## config.mk

```make
export PLATFORM = asap7
export DESIGN_NAME = string_edit_ctrl
export DESIGN_NICKNAME = d
export VERILOG_FILES = /design/src/rtl/string_edit_ctrl.sv
export SDC_FILE = /design/constraint.sdc
export NUM_CORES = 1
export LEC_CHECK = 0
export BUFFER_PORTS_ARGS = -buffer_cell BUFx3_ASAP7_75t_R
export CAP_MARGIN = 30
export CORE_MARGIN = 1
export CORE_UTILIZATION = 40
export CORNER = TC
export CTS_CLUSTER_SIZE = 10
export DETAILED_ROUTE_END_ITERATION = 12
export GPL_TIMING_DRIVEN = 0
export PLACE_DENSITY = 0.66
export SLEW_MARGIN = 20
export SYNTH_ARGS = -nofsm -noshare
export SYNTH_HDL_FRONTEND = slang
export SYNTH_SLANG_ARGS = --single-unit
```

## constraint.sdc

```tcl
# times in ps, capacitances in fF
create_clock -name clk -period 380 [get_ports clk]
set_input_delay 38 -clock clk [delete_from_list [all_inputs] [get_ports clk]]
set_output_delay 38 -clock clk [all_outputs]
set_load 1 [all_outputs]
```

## src/rtl/string_edit_ctrl.sv

```systemverilog
// string_edit_ctrl -- edit-request controller for a fixed-capacity character
// shift buffer. It turns key requests (char / backspace / clear) into single
// load/add/delete pulses, tracks how many characters are held, and runs the
// POV display scan index that selects which character is shown.
module string_edit_ctrl #(
  parameter int NCHARS = 11,
  parameter int CW     = 7,
  parameter int NW     = 4
) (
  input  logic          clk,
  input  logic          rst_n,
  input  logic          key_valid,
  output logic          key_ready,
  input  logic [1:0]    key_op,
  input  logic [CW-1:0] key_char,
  output logic          load,
  output logic          add,
  output logic          delete,
  output logic [CW-1:0] muxOut,
  output logic [NW-1:0] char_count,
  output logic          full,
  output logic          empty,
  output logic          err,
  input  logic          scan_tick,
  output logic [NW-1:0] char_sel,
  output logic          frame_start
);

  typedef enum logic [1:0] {
    S_INIT   = 2'd0,
    S_IDLE   = 2'd1,
    S_EXEC   = 2'd2,
    S_SETTLE = 2'd3
  } state_t;

  typedef enum logic [1:0] {
    OP_CHAR  = 2'b00,
    OP_BKSP  = 2'b01,
    OP_CLEAR = 2'b10,
    OP_RSVD  = 2'b11
  } op_t;

  localparam logic [NW-1:0] CNT_FULL = NW'(NCHARS);
  localparam logic [NW-1:0] SEL_LAST = NW'(NCHARS - 1);
  localparam logic [NW-1:0] ONE      = NW'(1);

  state_t        state, next_state;

  // Next values of every registered output.
  logic          key_ready_d;
  logic          load_d, add_d, delete_d, err_d, frame_start_d;
  logic [CW-1:0] mux_d;
  logic [NW-1:0] count_d, sel_d;
  logic          full_d, empty_d;

  // key_ready is registered from next_state, so it always equals (state == S_IDLE)
  // and can double as the acceptance qualifier.
  logic accept;
  assign accept = key_valid && key_ready;

  // State register; reset parks the FSM in INIT so release reissues load.
  // NOTE: sequential state uses non-blocking (<=) so every flop samples the
  // pre-edge values of the others; blocking here would create order-dependent races.
  always_ff @(posedge clk or negedge rst_n) begin
    if (!rst_n) state <= S_INIT;
    else        state <= next_state;
  end

  // Next-state logic. INIT lingers until its load pulse has been issued.
  always_comb begin
    next_state = state;
    unique case (state)
      S_INIT:   next_state = load ? S_IDLE : S_INIT;
      S_IDLE:   next_state = accept ? S_EXEC : S_IDLE;
      S_EXEC:   next_state = S_SETTLE;
      S_SETTLE: next_state = S_IDLE;
    endcase
  end

  // Output logic: decide pulses, count and scan values to register at this edge.
  // Pulses computed on acceptance are therefore visible during EXEC.
  // NOTE: every variable gets a default at the top of the block so no path
  // leaves it unassigned; a missing default would infer a latch.
  always_comb begin
    key_ready_d   = (next_state == S_IDLE);
    load_d        = 1'b0;
    add_d         = 1'b0;
    delete_d      = 1'b0;
    err_d         = 1'b0;
    mux_d         = muxOut;
    count_d       = char_count;
    sel_d         = char_sel;
    frame_start_d = 1'b0;

    if (state == S_INIT && !load) begin
      load_d = 1'b1;
    end else if (accept) begin
      unique case (op_t'(key_op))
        OP_CHAR: begin
          mux_d = key_char;
          if (full) begin
            err_d = 1'b1;
          end else begin
            add_d   = 1'b1;
            count_d = char_count + ONE;
          end
        end
        OP_BKSP: begin
          if (empty) begin
            err_d = 1'b1;
          end else begin
            delete_d = 1'b1;
            count_d  = char_count - ONE;
          end
        end
        OP_CLEAR: begin
          load_d  = 1'b1;
          count_d = '0;
        end
        OP_RSVD: begin
          err_d = 1'b1;
        end
      endcase
    end

    full_d  = (count_d == CNT_FULL);
    empty_d = (count_d == '0);

    // A load blanks the buffer, so the scan restarts a frame and ignores any tick.
    if (load_d) begin
      sel_d         = '0;
      frame_start_d = 1'b1;
    end else if (scan_tick) begin
      if (char_sel == SEL_LAST) begin
        sel_d         = '0;
        frame_start_d = 1'b1;
      end else begin
        sel_d = char_sel + ONE;
      end
    end
  end

  // Output registers; asynchronous reset aborts any pulse in flight.
  always_ff @(posedge clk or negedge rst_n) begin
    if (!rst_n) begin
      key_ready   <= 1'b0;
      load        <= 1'b0;
      add         <= 1'b0;
      delete      <= 1'b0;
      err         <= 1'b0;
      muxOut      <= '0;
      char_count  <= '0;
      full        <= 1'b0;
      empty       <= 1'b1;
      char_sel    <= '0;
      frame_start <= 1'b0;
    end else begin
      key_ready   <= key_ready_d;
      load        <= load_d;
      add         <= add_d;
      delete      <= delete_d;
      err         <= err_d;
      muxOut      <= mux_d;
      char_count  <= count_d;
      full        <= full_d;
      empty       <= empty_d;
      char_sel    <= sel_d;
      frame_start <= frame_start_d;
    end
  end

endmodule

```

## asap7_excerpts/config.mk

```make
# From asap7/config.mk (excerpt)
# The design's config.mk overrides what is set with ?=.
export DONT_USE_CELLS          = *x1p*_ASAP7* *xp*_ASAP7*
export DONT_USE_CELLS          += SDF* ICG*
export PLACE_DENSITY ?= 0.60
export MIN_ROUTING_LAYER       ?= M2
export MIN_CLK_ROUTING_LAYER   ?= M4
export MAX_ROUTING_LAYER       ?= M7
```

## asap7_excerpts/tech.lef

```lef
# From asap7/lef/asap7_tech_1x_201209.lef (excerpt)
LAYER M2
  TYPE ROUTING ;
  DIRECTION HORIZONTAL ;
  WIDTH 0.018 ;
  PITCH 0.045 0.036 ;
END M2
LAYER M3
  TYPE ROUTING ;
  DIRECTION VERTICAL ;
  PITCH 0.036 ;
  WIDTH 0.018 ;
END M3
LAYER M4
  TYPE ROUTING ;
  DIRECTION HORIZONTAL ;
  PITCH 0.048 ;
  WIDTH 0.024 ;
END M4
LAYER M5
  TYPE ROUTING ;
  DIRECTION VERTICAL ;
  PITCH 0.048 ;
  WIDTH 0.024 ;
END M5
LAYER M6
  TYPE ROUTING ;
  DIRECTION HORIZONTAL ;
  PITCH 0.064 ;
  WIDTH 0.032 ;
END M6
LAYER M7
  TYPE ROUTING ;
  DIRECTION VERTICAL ;
  PITCH 0.064 ;
  WIDTH 0.032 ;
  TYPE ROUTING ;
  DIRECTION VERTICAL ;
END M7
# From asap7/lef/asap7sc7p5t_28_R_1x_220121a.lef (excerpt)
SITE asap7sc7p5t
  CLASS CORE ;
  SIZE 0.054 BY 0.270 ;
END asap7sc7p5t
```

## asap7_excerpts/setRC.tcl

```tcl
# From asap7/setRC.tcl (excerpt)
# kohm/um and fF/um, for estimates until the routed wires are extracted.
set_layer_rc -layer M2 -resistance 4.62311E-02 -capacitance 1.84542E-01
set_layer_rc -layer M3 -resistance 3.63251E-02 -capacitance 1.53955E-01
set_layer_rc -layer M4 -resistance 2.03083E-02 -capacitance 1.89434E-01
set_layer_rc -layer M5 -resistance 1.93005E-02 -capacitance 1.71593E-01
set_layer_rc -layer M6 -resistance 1.18619E-02 -capacitance 1.76146E-01
set_layer_rc -layer M7 -resistance 1.25311E-02 -capacitance 1.47030E-01
set_wire_rc -signal -resistance 3.23151E-02 -capacitance 1.73323E-01
set_wire_rc -clock -resistance 5.13971E-02 -capacitance 1.44549E-01
```

## asap7_excerpts/cells.lib

```liberty
/* Excerpt of the cell library that the flow read, with its values unchanged. It holds, for a
   selection of cell families, the type with the most instances after synthesis of run 1. Some cells
   of the worst setup path after synthesis of run 1 are included. Some of that path's arcs have
   their delay table, with only the index points near the path's slews and loads. Of an arc's
   conditions, only those that set its delay on the path are kept. The other tables are samples, cut
   to their first index points. All files have the units and conditions of the first. Everything
   else is left out. */
/* asap7/lib/NLDM/asap7sc7p5t_INVBUF_RVT_TT_nldm_220122.lib.gz */
library (asap7sc7p5t_INVBUF_RVT_TT_nldm_211120) {
  delay_model : table_lookup;
  capacitive_load_unit (1,ff);
  leakage_power_unit : "1pW";
  time_unit : "1ps";
  voltage_unit : "1V";
  nom_temperature : 25;
  nom_voltage : 0.7;
  operating_conditions (PVT_0P7V_25C) {
    process : 1;
    temperature : 25;
    voltage : 0.7;
  }
  lu_table_template (delay_template_7x7_x1) {
    variable_1 : input_net_transition;
    variable_2 : total_output_net_capacitance;
  }
  cell (BUFx3_ASAP7_75t_R) {
    area : 0.08748;
    pin (Y) {
      direction : output;
      function : "A";
      max_capacitance : 92.16;
      timing () {
        related_pin : "A";
        timing_sense : positive_unate;
        timing_type : combinational;
        cell_fall (delay_template_7x7_x1) {
          index_1 ("5, 10, 20, 40");
          index_2 ("1.44, 2.88, 5.76, 11.52");
          values ( \
            "16.6395, 18.8667, 22.6254, 29.2754", \
            "18.3329, 20.5664, 24.3236, 30.9962", \
            "22.0225, 24.2364, 27.9728, 34.4761", \
            "28.2286, 30.5576, 34.4179, 41.1153" \
          );
        }
      }
    }
    pin (A) {
      direction : input;
      capacitance : 0.62959;
    }
  }
  cell (INVx1_ASAP7_75t_R) {
    area : 0.04374;
    leakage_power () {
      value : 51.1588;
    }
    pin (Y) {
      direction : output;
      function : "!A";
      max_capacitance : 46.08;
    }
    pin (A) {
      direction : input;
      capacitance : 0.619928;
    }
  }
}
/* asap7/lib/NLDM/asap7sc7p5t_OA_RVT_TT_nldm_211120.lib.gz */
library (asap7sc7p5t_OA_RVT_TT_nldm_211120) {
  lu_table_template (delay_template_7x7_x1) {
    variable_1 : input_net_transition;
    variable_2 : total_output_net_capacitance;
  }
  power_lut_template (power_template_7x7_x1) {
    variable_1 : input_transition_time;
    variable_2 : total_output_net_capacitance;
  }
  cell (OA21x2_ASAP7_75t_R) {
    area : 0.10206;
    leakage_power () {
      value : 177.822;
    }
    pin (Y) {
      direction : output;
      function : "(A1 * B) + (A2 * B)";
      max_capacitance : 92.16;
      timing () {
        related_pin : "B";
        timing_sense : positive_unate;
        timing_type : combinational;
        when : "(A1 * !A2)";
        cell_rise (delay_template_7x7_x1) {
          index_1 ("10, 20");
          index_2 ("1.44, 2.88, 5.76");
          values ( \
            "22.9436, 26.6196, 33.0126", \
            "25.2324, 28.9025, 35.2839" \
          );
        }
      }
      internal_power () {
        related_pin : "B";
        when : "(!A1 * A2)";
        rise_power (power_template_7x7_x1) {
          index_1 ("5, 10");
          index_2 ("1.44, 2.88, 5.76");
          values ( \
            "0.171632, 0.179926, 0.188341", \
            "0.167973, 0.176017, 0.184647" \
          );
        }
      }
    }
    pin (A1) {
      direction : input;
      capacitance : 0.554684;
    }
    pin (A2) {
      direction : input;
      capacitance : 0.584891;
    }
    pin (B) {
      direction : input;
      capacitance : 0.572654;
    }
  }
}
/* asap7/lib/NLDM/asap7sc7p5t_SEQ_RVT_TT_nldm_220123.lib */
library (asap7sc7p5t_SEQ_RVT_TT_nldm_220123) {
  lu_table_template (delay_template_7x7) {
    variable_1 : input_net_transition;
    variable_2 : total_output_net_capacitance;
  }
  power_lut_template (passive_power_template_7x1) {
    variable_1 : input_transition_time;
  }
  cell (DFFASRHQNx1_ASAP7_75t_R) {
    area : 0.37908;
    leakage_power () {
      value : 288.555;
    }
    pin (QN) {
      direction : output;
      function : "IQN";
      max_capacitance : 46.08;
      timing () {
        related_pin : "CLK";
        timing_sense : non_unate;
        timing_type : rising_edge;
        cell_fall (delay_template_7x7) {
          index_1 ("5, 10");
          index_2 ("2.88, 5.76, 11.52");
          values ( \
            "67.2161, 80.6453, 102.26", \
            "68.9454, 82.3745, 103.994" \
          );
        }
      }
    }
    pin (CLK) {
      direction : input;
      capacitance : 0.462899;
      internal_power () {
        when : "(!D * !RESETN * !SETN * !QN)";
        rise_power (passive_power_template_7x1) {
          index_1 ("5, 10");
          values ( \
            "0.267014, 0.264108" \
          );
        }
      }
    }
    pin (D) {
      direction : input;
      capacitance : 0.561679;
    }
    pin (RESETN) {
      direction : input;
      capacitance : 0.73979;
    }
    pin (SETN) {
      direction : input;
      capacitance : 1.07945;
    }
    ff (IQN,IQNN) {
      clear : "!SETN";
      clocked_on : "CLK";
      next_state : "!D";
      preset : "!RESETN";
    }
  }
}
/* asap7/lib/NLDM/asap7sc7p5t_SIMPLE_RVT_TT_nldm_211120.lib.gz */
library (asap7sc7p5t_SIMPLE_RVT_TT_nldm_211120) {
  lu_table_template (delay_template_7x7_x1) {
    variable_1 : input_net_transition;
    variable_2 : total_output_net_capacitance;
  }
  cell (AND3x1_ASAP7_75t_R) {
    area : 0.08748;
    leakage_power () {
      value : 100.76;
    }
    pin (Y) {
      direction : output;
      function : "(A * B * C)";
      max_capacitance : 46.08;
      timing () {
        related_pin : "A";
        timing_sense : positive_unate;
        timing_type : combinational;
        cell_fall (delay_template_7x7_x1) {
          index_1 ("40, 80");
          index_2 ("1.44, 2.88, 5.76");
          values ( \
            "26.3348, 31.3535, 40.8428", \
            "32.7589, 37.8929, 47.4787" \
          );
        }
      }
    }
    pin (A) {
      direction : input;
      capacitance : 0.589755;
    }
    pin (B) {
      direction : input;
      capacitance : 0.553015;
    }
    pin (C) {
      direction : input;
      capacitance : 0.55229;
    }
  }
  cell (NAND2x1_ASAP7_75t_R) {
    area : 0.08748;
    leakage_power () {
      value : 91.2355;
    }
    pin (Y) {
      direction : output;
      function : "(!A) + (!B)";
      max_capacitance : 46.08;
      timing () {
        related_pin : "B";
        timing_sense : negative_unate;
        timing_type : combinational;
        cell_rise (delay_template_7x7_x1) {
          index_1 ("10, 20, 40, 80");
          index_2 ("0.72, 1.44");
          values ( \
            "10.162, 13.1686", \
            "13.3084, 16.7799", \
            "17.7759, 22.5123", \
            "24.1527, 30.6965" \
          );
        }
      }
    }
    pin (A) {
      direction : input;
      capacitance : 0.990183;
    }
    pin (B) {
      direction : input;
      capacitance : 0.990331;
    }
  }
  cell (OR3x1_ASAP7_75t_R) {
    area : 0.08748;
    pin (Y) {
      direction : output;
      function : "(A) + (B) + (C)";
      max_capacitance : 46.08;
      timing () {
        related_pin : "C";
        timing_sense : positive_unate;
        timing_type : combinational;
        cell_fall (delay_template_7x7_x1) {
          index_1 ("20, 40");
          index_2 ("0.72, 1.44");
          values ( \
            "31.1625, 34.7543", \
            "34.8504, 38.4776" \
          );
        }
      }
    }
    pin (A) {
      direction : input;
      capacitance : 0.591509;
    }
    pin (B) {
      direction : input;
      capacitance : 0.553062;
    }
    pin (C) {
      direction : input;
      capacitance : 0.553348;
    }
  }
  cell (OR3x2_ASAP7_75t_R) {
    area : 0.10206;
    pin (Y) {
      direction : output;
      function : "(A) + (B) + (C)";
      max_capacitance : 92.16;
      timing () {
        related_pin : "C";
        timing_sense : positive_unate;
        timing_type : combinational;
        cell_fall (delay_template_7x7_x1) {
          index_1 ("10, 20, 40");
          index_2 ("1.44, 2.88, 5.76");
          values ( \
            "36.1763, 40.3225, 46.9183", \
            "38.1917, 42.3487, 48.9779", \
            "42.0813, 46.2295, 52.843" \
          );
        }
      }
    }
    pin (A) {
      direction : input;
      capacitance : 0.59146;
    }
    pin (B) {
      direction : input;
      capacitance : 0.551112;
    }
    pin (C) {
      direction : input;
      capacitance : 0.58047;
    }
  }
}
```

Use of the excerpt's cells after synthesis of run 1
{"cell_type": "INVx1", "n": 30, "total_area_um2": 1.312}
{"cell_type": "DFFASRHQNx1", "n": 25, "total_area_um2": 9.477}
{"cell_type": "OA21x2", "n": 14, "total_area_um2": 1.429}
{"cell_type": "NAND2x1", "n": 10, "total_area_um2": 0.875}
{"cell_type": "AND3x1", "n": 9, "total_area_um2": 0.787}
{"cell_type": "OR3x1", "n": 5, "total_area_um2": 0.437}
{"cell_type": "BUFx3", "n": 3, "total_area_um2": 0.262}
{"cell_type": "OR3x2", "n": 1, "total_area_um2": 0.102}
{"cell_type": "types not in the excerpt (21)", "n": 52, "total_area_um2": 5.511}
{"cell_type": "total", "n": 149, "total_area_um2": 20.193}

Worst setup path after synthesis of run 1, arc by arc
OpenSTA, ideal clock, no wires.
{"block": "synth_launch", "kind": "register to register", "launch_clk_at_ps": 0.0}
{"cell_type": "DFFASRHQNx1", "pins": "CLK -> QN", "edges": "rise -> fall", "input_slew_ps": 0.0, "load_fF": 3.79, "cell_delay_ps": 69.7}
{"cell_type": "AND3x1", "pins": "A -> Y", "edges": "fall -> fall", "input_slew_ps": 44.0, "load_fF": 1.58, "cell_delay_ps": 27.5}
{"cell_type": "OR3x2", "pins": "C -> Y", "edges": "fall -> fall", "input_slew_ps": 14.7, "load_fF": 3.75, "cell_delay_ps": 43.3}
{"cell_type": "OR3x1", "pins": "C -> Y", "edges": "fall -> fall", "input_slew_ps": 22.6, "load_fF": 0.63, "cell_delay_ps": 31.2}
{"cell_type": "BUFx3", "pins": "A -> Y", "edges": "fall -> fall", "input_slew_ps": 11.6, "load_fF": 5.58, "cell_delay_ps": 24.7}
{"cell_type": "BUFx3", "pins": "A -> Y", "edges": "fall -> fall", "input_slew_ps": 17.1, "load_fF": 7.09, "cell_delay_ps": 28.4}
{"cell_type": "NAND2x1", "pins": "B -> Y", "edges": "fall -> rise", "input_slew_ps": 20.4, "load_fF": 0.57, "cell_delay_ps": 12.7}
{"cell_type": "OA21x2", "pins": "B -> Y", "edges": "rise -> rise", "input_slew_ps": 16.9, "load_fF": 0.56, "cell_delay_ps": 22.3}
{"block": "synth_capture", "t_arrival_ps": 259.7, "t_required_ps": 361.2, "path_slack_ps": 101.5}

==> results of run 1 <==
-- critical path, delay by kind of cell (launching register included) --
family	cells	cell delay [ps]
AND/OR/NAND/NOR	4	121
flip-flops	1	87
buffers and inverters	2	56
AO/OA/AOI/OAI	1	23
-- cells in the final DEF, fill, tap and decap left out, types with 2 or more instances in the layout --
cell type,Yosys,layout
AO221x1,2,2
OR4x1,5,5
DFFASRHQNx1,25,25
AO21x1,7,7
OA211x2,3,3
OR3x1,5,5
INVx1,30,30
BUFx3,3,38
AND2x2,4,4
NAND2x1,10,10
NOR2x1,7,7
OA21x2,14,14
BUFx2,3,15
INVx2,3,3
TIEHIx1,1,25
AO31x2,3,3
AND3x1,9,9
AND4x1,4,4
INVx4,1,2
-- metal layers --
layer	part of all wire [%]	track usage, %	wire (um)	up-vias
M1	-	-	-	608
M6	0	0	0	0
M2	39	13.14	142	780
M7	0	0	0	-
M5	4.1	2.417	15	0
M3	48	11.39	175	66
M4	8.5	1.542	31	16
-- what timing repair did --
| action | CTS | global route |
|---|---|---|
| resized for setup | 0 | 0 |
| endpoints found under the hold margin | 32 | 9 |
| hold buffers | 8 | 1 |
-- final cells by class --
class | instances | area [um2] | share of cell area [%]
multi-input combinational | 82 | 8.471 | 31.63
tie | 25 | 1.094 | 4.083
inverter | 34 | 1.575 | 5.879
clock inverter | 1 | 0.08748 | 0.3266
clock buffer | 3 | 0.2187 | 0.8165
timing repair buffer | 44 | 3.718 | 13.88
buffer | 7 | 0.6269 | 2.341
sequential | 25 | 9.477 | 35.38
tap | 52 | 1.516 | 5.661
-- final timing paths --
path | startpoint | endpoint | slack (ps) | depth (start not counted)
worst min-delay path | scan_tick | char_sel[1]$_DFFE_PN0P_ | 13 | 3
worst min register to register | muxOut[6]$_DFFE_PN0P_ | muxOut[6]$_DFFE_PN0P_ | 67 | 2
worst max register to register | state[0]$_DFF_PN0_ | muxOut[4]$_DFFE_PN0P_ | 81 | 7
min in group asynchronous | rst_n | err$_DFF_PN0_ | 13 | 3
worst max-delay path | state[0]$_DFF_PN0_ | muxOut[4]$_DFFE_PN0P_ | 81 | 7
max in group asynchronous | rst_n | empty$_DFF_PN1_ | 311 | 3
-- where the power goes --
group / internal [uW] / switching [uW] / leakage (uW)
sequential: 111 / 28.4 / 0.00420
clock: 9.54 / 24.4 / 0.000307
combinational: 102 / 81.9 / 0.0146
total: 222 / 135 / 0.0191
-- kinds of logic (layout without fill, tap and decap cells) --
kind of cell           after synthesis  in the layout  synth area share, %
XOR/XNOR                             1              1               0.7942
flip-flops                          25             25                46.93
other                                1             25               0.2166
AO/OA/AOI/OAI                       34             34                19.93
buffers and inverters               41             89                10.90
AND/OR/NAND/NOR                     47             47                21.23
-- stage by stage --
step	cells	worst slack (ps)
final	273	81.29
after global routing	273	71.02
after CTS	272	81.14
after detailed placement	260	85.38
after global placement	260	87.09
after floorplan	173	101.5
-- registers in the layout (all words and copies together) (netlist names) --
register and cells:
add 1, char_count 4, char_sel 4, delete 1, empty 1, err 1, frame_start 1, full 1
key_ready 1, load 1, muxOut 7, state 2
==> results_dict.tcl, run 1 <==
set metrics [dict create \
    outcome "completed" \
    p_leak_uw 0.01913 \
    drc_errors 0 \
    clock_path_buffers 2 \
    finalPower_uw 356.9 \
    design_area_um2 26.78 \
    routed_wl_um 364 \
    hold_ws_ps 13.32 \
    end_kind "register" \
    max_clock_freq_mhz 3348 \
    cts_tree "built" \
    gp_congestion 0.5031 \
    clk_latency_ps 51 \
    syn_to_final_growth_pct 32.64 \
    seq_area_frac_synth_pct 46.93 \
    min_period_ps 298.7 \
    crit_type "reg -> reg" \
    via_per_inst 5.385 \
    yosys.area.top_type "DFFASRHQNx1" \
    cts.repair_timing.setup_buffer_count 0 \
    syn_area_um2 20.19 \
    ir_worst_vdd_mv 2.088 \
    grt_pass1_vias 1361 \
    hpwl_um 283.5 \
    syn_avg_cell_area_um2 0.1355 \
    cts_buffers 3 \
    fin_setup_tns_ps 0 \
    vias 1470 \
    relSlewSlack_pct 74.90 \
    period_share_pct 78.61 \
    setup_viol 0 \
    rows 26 \
    slowest_delay_ps 87 \
    grt_max_degree 26 \
    die_y_um 9.105 \
    cts_max_level 1 \
    yosysWarningCount 1 \
    clock-root-buffer "BUFx2" \
    nets 235 \
    worstPathArrival_ps 340 \
    cap_violations 0 \
    nFillCells 295 \
    dpl-instance-area_um2 25.82 \
    start_util_pct 40.66 \
    crit_slowest_cell "DFFASRHQNx1" \
    rsz0062_at_grt "no" \
    path_clk_slew_ps 45 \
    worstPathRequired_ps 421 \
    ys_async_sr_fraction_pct 100.0 \
    worst_clock_skew_ps 5.561 \
    yosysUniqueCellTypes 29 \
    drtIter0Drc 20 \
    critPathLaunchType "register" \
    final_util_pct 53.93 \
    critPathMaxFanout 10 \
    synth_top_cells_by_count "30 x INVx1, 25 x DFFASRHQNx1, 14 x OA21x2, 10 x NAND2x1, 9 x AND3x1" \
    worstMarginPinSlew_ps 80.32 \
    synth_ff_type "DFFASRHQNx1" \
    dieArea_um2 82.90 \
    powerDensity_mw_per_mm2 13320 \
    yosysTopAreaCellShare_pct 46.93 \
    cts.sinks 25 \
    wl_per_cell_um 1.333 \
    synth_seq_cells 25 \
    antenna_cells 0 \
    io_pins 36 \
    grt_usage_pct 5.831 \
    grt_pass1_wl_um 599 \
    synthMostInstantiatedCell "INVx1" \
    hp-class "in -> reg" \
    drive_gt1_share_pct 39.82 \
    synthTopCellsByArea "DFFASRHQNx1 47%, OA21x2 7.1%, INVx1 6.5%" \
    finalHoldViolCount 0 \
    port_buffers 35 \
    crit_chain "AND3x1, OR3x2, OR3x1, BUFx3, BUFx3, NAND2x1, OA21x2" \
    grt_overflow_total 0 \
    drv_slew 0 \
    syn_inst 149 \
    die_w_um 9.105 \
    firstDrtPassIters 3 \
    ant_nets 0 \
    cpMostUsedCell "BUFx3" \
    core_area_um2 49.66 \
]
Note: power is estimated with default switching activity, not from simulation.
==> inputs of run 2 (changes only) <==
--- a/config.mk
+++ b/config.mk
@@ -13,7 +13,7 @@
 export CTS_CLUSTER_SIZE = 10
 export DETAILED_ROUTE_END_ITERATION = 12
 export GPL_TIMING_DRIVEN = 0
-export PLACE_DENSITY = 0.66
+export PLACE_DENSITY = 0.69
 export SLEW_MARGIN = 20
 export SYNTH_ARGS = -nofsm -noshare
 export SYNTH_HDL_FRONTEND = slang
==> constraint.sdc (replaced) <==
# times in ps, capacitances in fF
create_clock -name clk -period 260 [get_ports clk]
set_input_delay 26 -clock clk [delete_from_list [all_inputs] [get_ports clk]]
set_output_delay 26 -clock clk [all_outputs]
set_load 1 [all_outputs]
==> results_dict.tcl, run 2 (synthesis results as in run 1) <==
set metrics [dict create \
    largest_reg_flops 7 \
    drtIter0Drc 16 \
    finalPower_uw 563.5 \
    worstMarginPinSlew_ps 108.0 \
    gp_congestion 0.5091 \
    drive_gt1_share_pct 44.68 \
    vias 1590 \
    drc_errors 0 \
    io_pins 36 \
    crit_chain "AND3x1, OR3x2, AO221x1, OA21x2, INVx4, AND4x2" \
    firstDrtPassIters 2 \
    setup_viol 1 \
    ant_nets 0 \
    drv_slew 0 \
    hp-class "in -> reg" \
    period_share_pct 100.4 \
    die_y_um 9.105 \
    powerDensity_mw_per_mm2 19810 \
    final_util_pct 57.28 \
    cts_tree "built" \
    hpwl_um 272.4 \
    wl_per_cell_um 1.331 \
    grt_pass1_wl_um 628 \
    worst_clock_skew_ps 5.513 \
    antenna_cells 0 \
    syn_to_final_growth_pct 40.87 \
    layout_setup_ws_ps -1.130 \
    p_leak_uw 0.02226 \
    outcome "complete, but fails checks" \
    via_per_inst 5.540 \
    clk_latency_ps 51 \
    cap_violations 0 \
    hold_ws_ps 0.9975 \
    final_common_cell "BUFx3" \
    path_clk_slew_ps 46 \
    critPathMaxFanout 6 \
    critPathLaunchType "register" \
    largest_register "muxOut" \
    worstPathArrival_ps 296 \
    dieArea_um2 82.90 \
    die_w_um 9.105 \
    slowest_delay_ps 71 \
    critical_path_buf_inv_count 1 \
    clock-root-buffer "BUFx2" \
    core_area_um2 49.66 \
    port_buffers 35 \
    routed_wl_um 382 \
    relSlewSlack_pct 66.25 \
    crit_slowest_cell "DFFASRHQNx1" \
    rsz0062_at_grt "yes" \
    max_clock_freq_mhz 3830 \
    nFillCells 294 \
    cts_max_level 1 \
    worstPathRequired_ps 295 \
    grt_overflow_total 0 \
    min_period_ps 261.1 \
    grt_usage_pct 5.986 \
    violations "negative setup slack" \
    nets 249 \
    start_util_pct 40.66 \
    end_kind "register" \
    finalHoldViolCount 0 \
    grt_max_degree 26 \
    grt_pass1_vias 1449 \
    layout_common_cells "48 x BUFx3, 30 x INVx1, 25 x DFFASRHQNx1, 25 x TIEHIx1, 15 x BUFx2" \
    ir_worst_vdd_mv 4.897 \
    cts.sinks 25 \
    crit_family "simple AND/OR/NAND/NOR gates" \
    clock_path_buffers 2 \
    cts_buffers 3 \
    reg_top3 "muxOut: 7 flops, char_count: 4 flops, char_sel: 4 flops" \
    crit_type "reg -> reg" \
    rows 26 \
]
==> run 2: metal layers <==
layer	global-route usage [%]	vias up	wire [um]
M7	0	-	0
M5	2.578	0	18
M2	12.96	843	137
M1	-	636	-
M6	0	0	0
M4	1.747	22	39
M3	11.94	89	186
==> run 2: layout make-up <==
class	instances	area, um2	share of cell area (%)
clock inverters	1	0.08748	0.3075
tie cells	25	1.094	3.844
flip-flops and latches	25	9.477	33.32
inverters	34	1.575	5.536
plain buffers	6	0.7144	2.512
multi-input cells	82	8.602	30.24
repair buffers	59	5.161	18.14
well taps	52	1.516	5.331
clock buffers	3	0.2187	0.7688
==> run 2: metrics by stage <==
stage	cells	setup slack [ps]	instance area (um2)	TNS [ps]
floorplan	173	-12.33	21.30	-29.53
global placement	260	-25.79	25.88	-106.9
detailed placement	260	-25.80	25.88	-108.2
CTS	282	-10.32	27.86	-15.32
global route	287	-7.277	28.45	-16.29
finish	287	-1.130	28.45	-1.130
==> run 2: worst min-delay path, delay by kind of cell <==
family	cells	cell delay, ps
AO/OA/AOI/OAI	2	33
buffers and inverters	1	18
==> run 2: final timing paths <==
check / end / cells past startpoint / startpoint / slack [ps]
setup / recovery: full$_DFF_PN0_ / 6 / load$_DFF_PN0_ / -1
hold / removal: char_sel[1]$_DFFE_PN0P_ / 3 / scan_tick / 1
setup reg to reg: full$_DFF_PN0_ / 6 / load$_DFF_PN0_ / -1
hold reg to reg: muxOut[6]$_DFFE_PN0P_ / 2 / muxOut[6]$_DFFE_PN0P_ / 67
max in group asynchronous: empty$_DFF_PN1_ / 3 / rst_n / 188
min in group asynchronous: muxOut[3]$_DFFE_PN0P_ / 3 / rst_n / 13
==> run 2: timing repair <==
action / in CTS / in global routing
pin swaps: 3 / 3
gates cloned: 0 / 1
hold endpoints to repair: 32 / 0
setup buffers: 9 / 5
hold buffers: 9 / 0
endpoints found under the setup margin: 10 / 4
gates resized for setup: 2 / 3
==> run 2: report_power, final <==
group	switching, uW	internal (uW)	leakage, uW
sequential	39.3	162	0.00420
clock	36.0	14.0	0.000307
combinational	133	179	0.0178
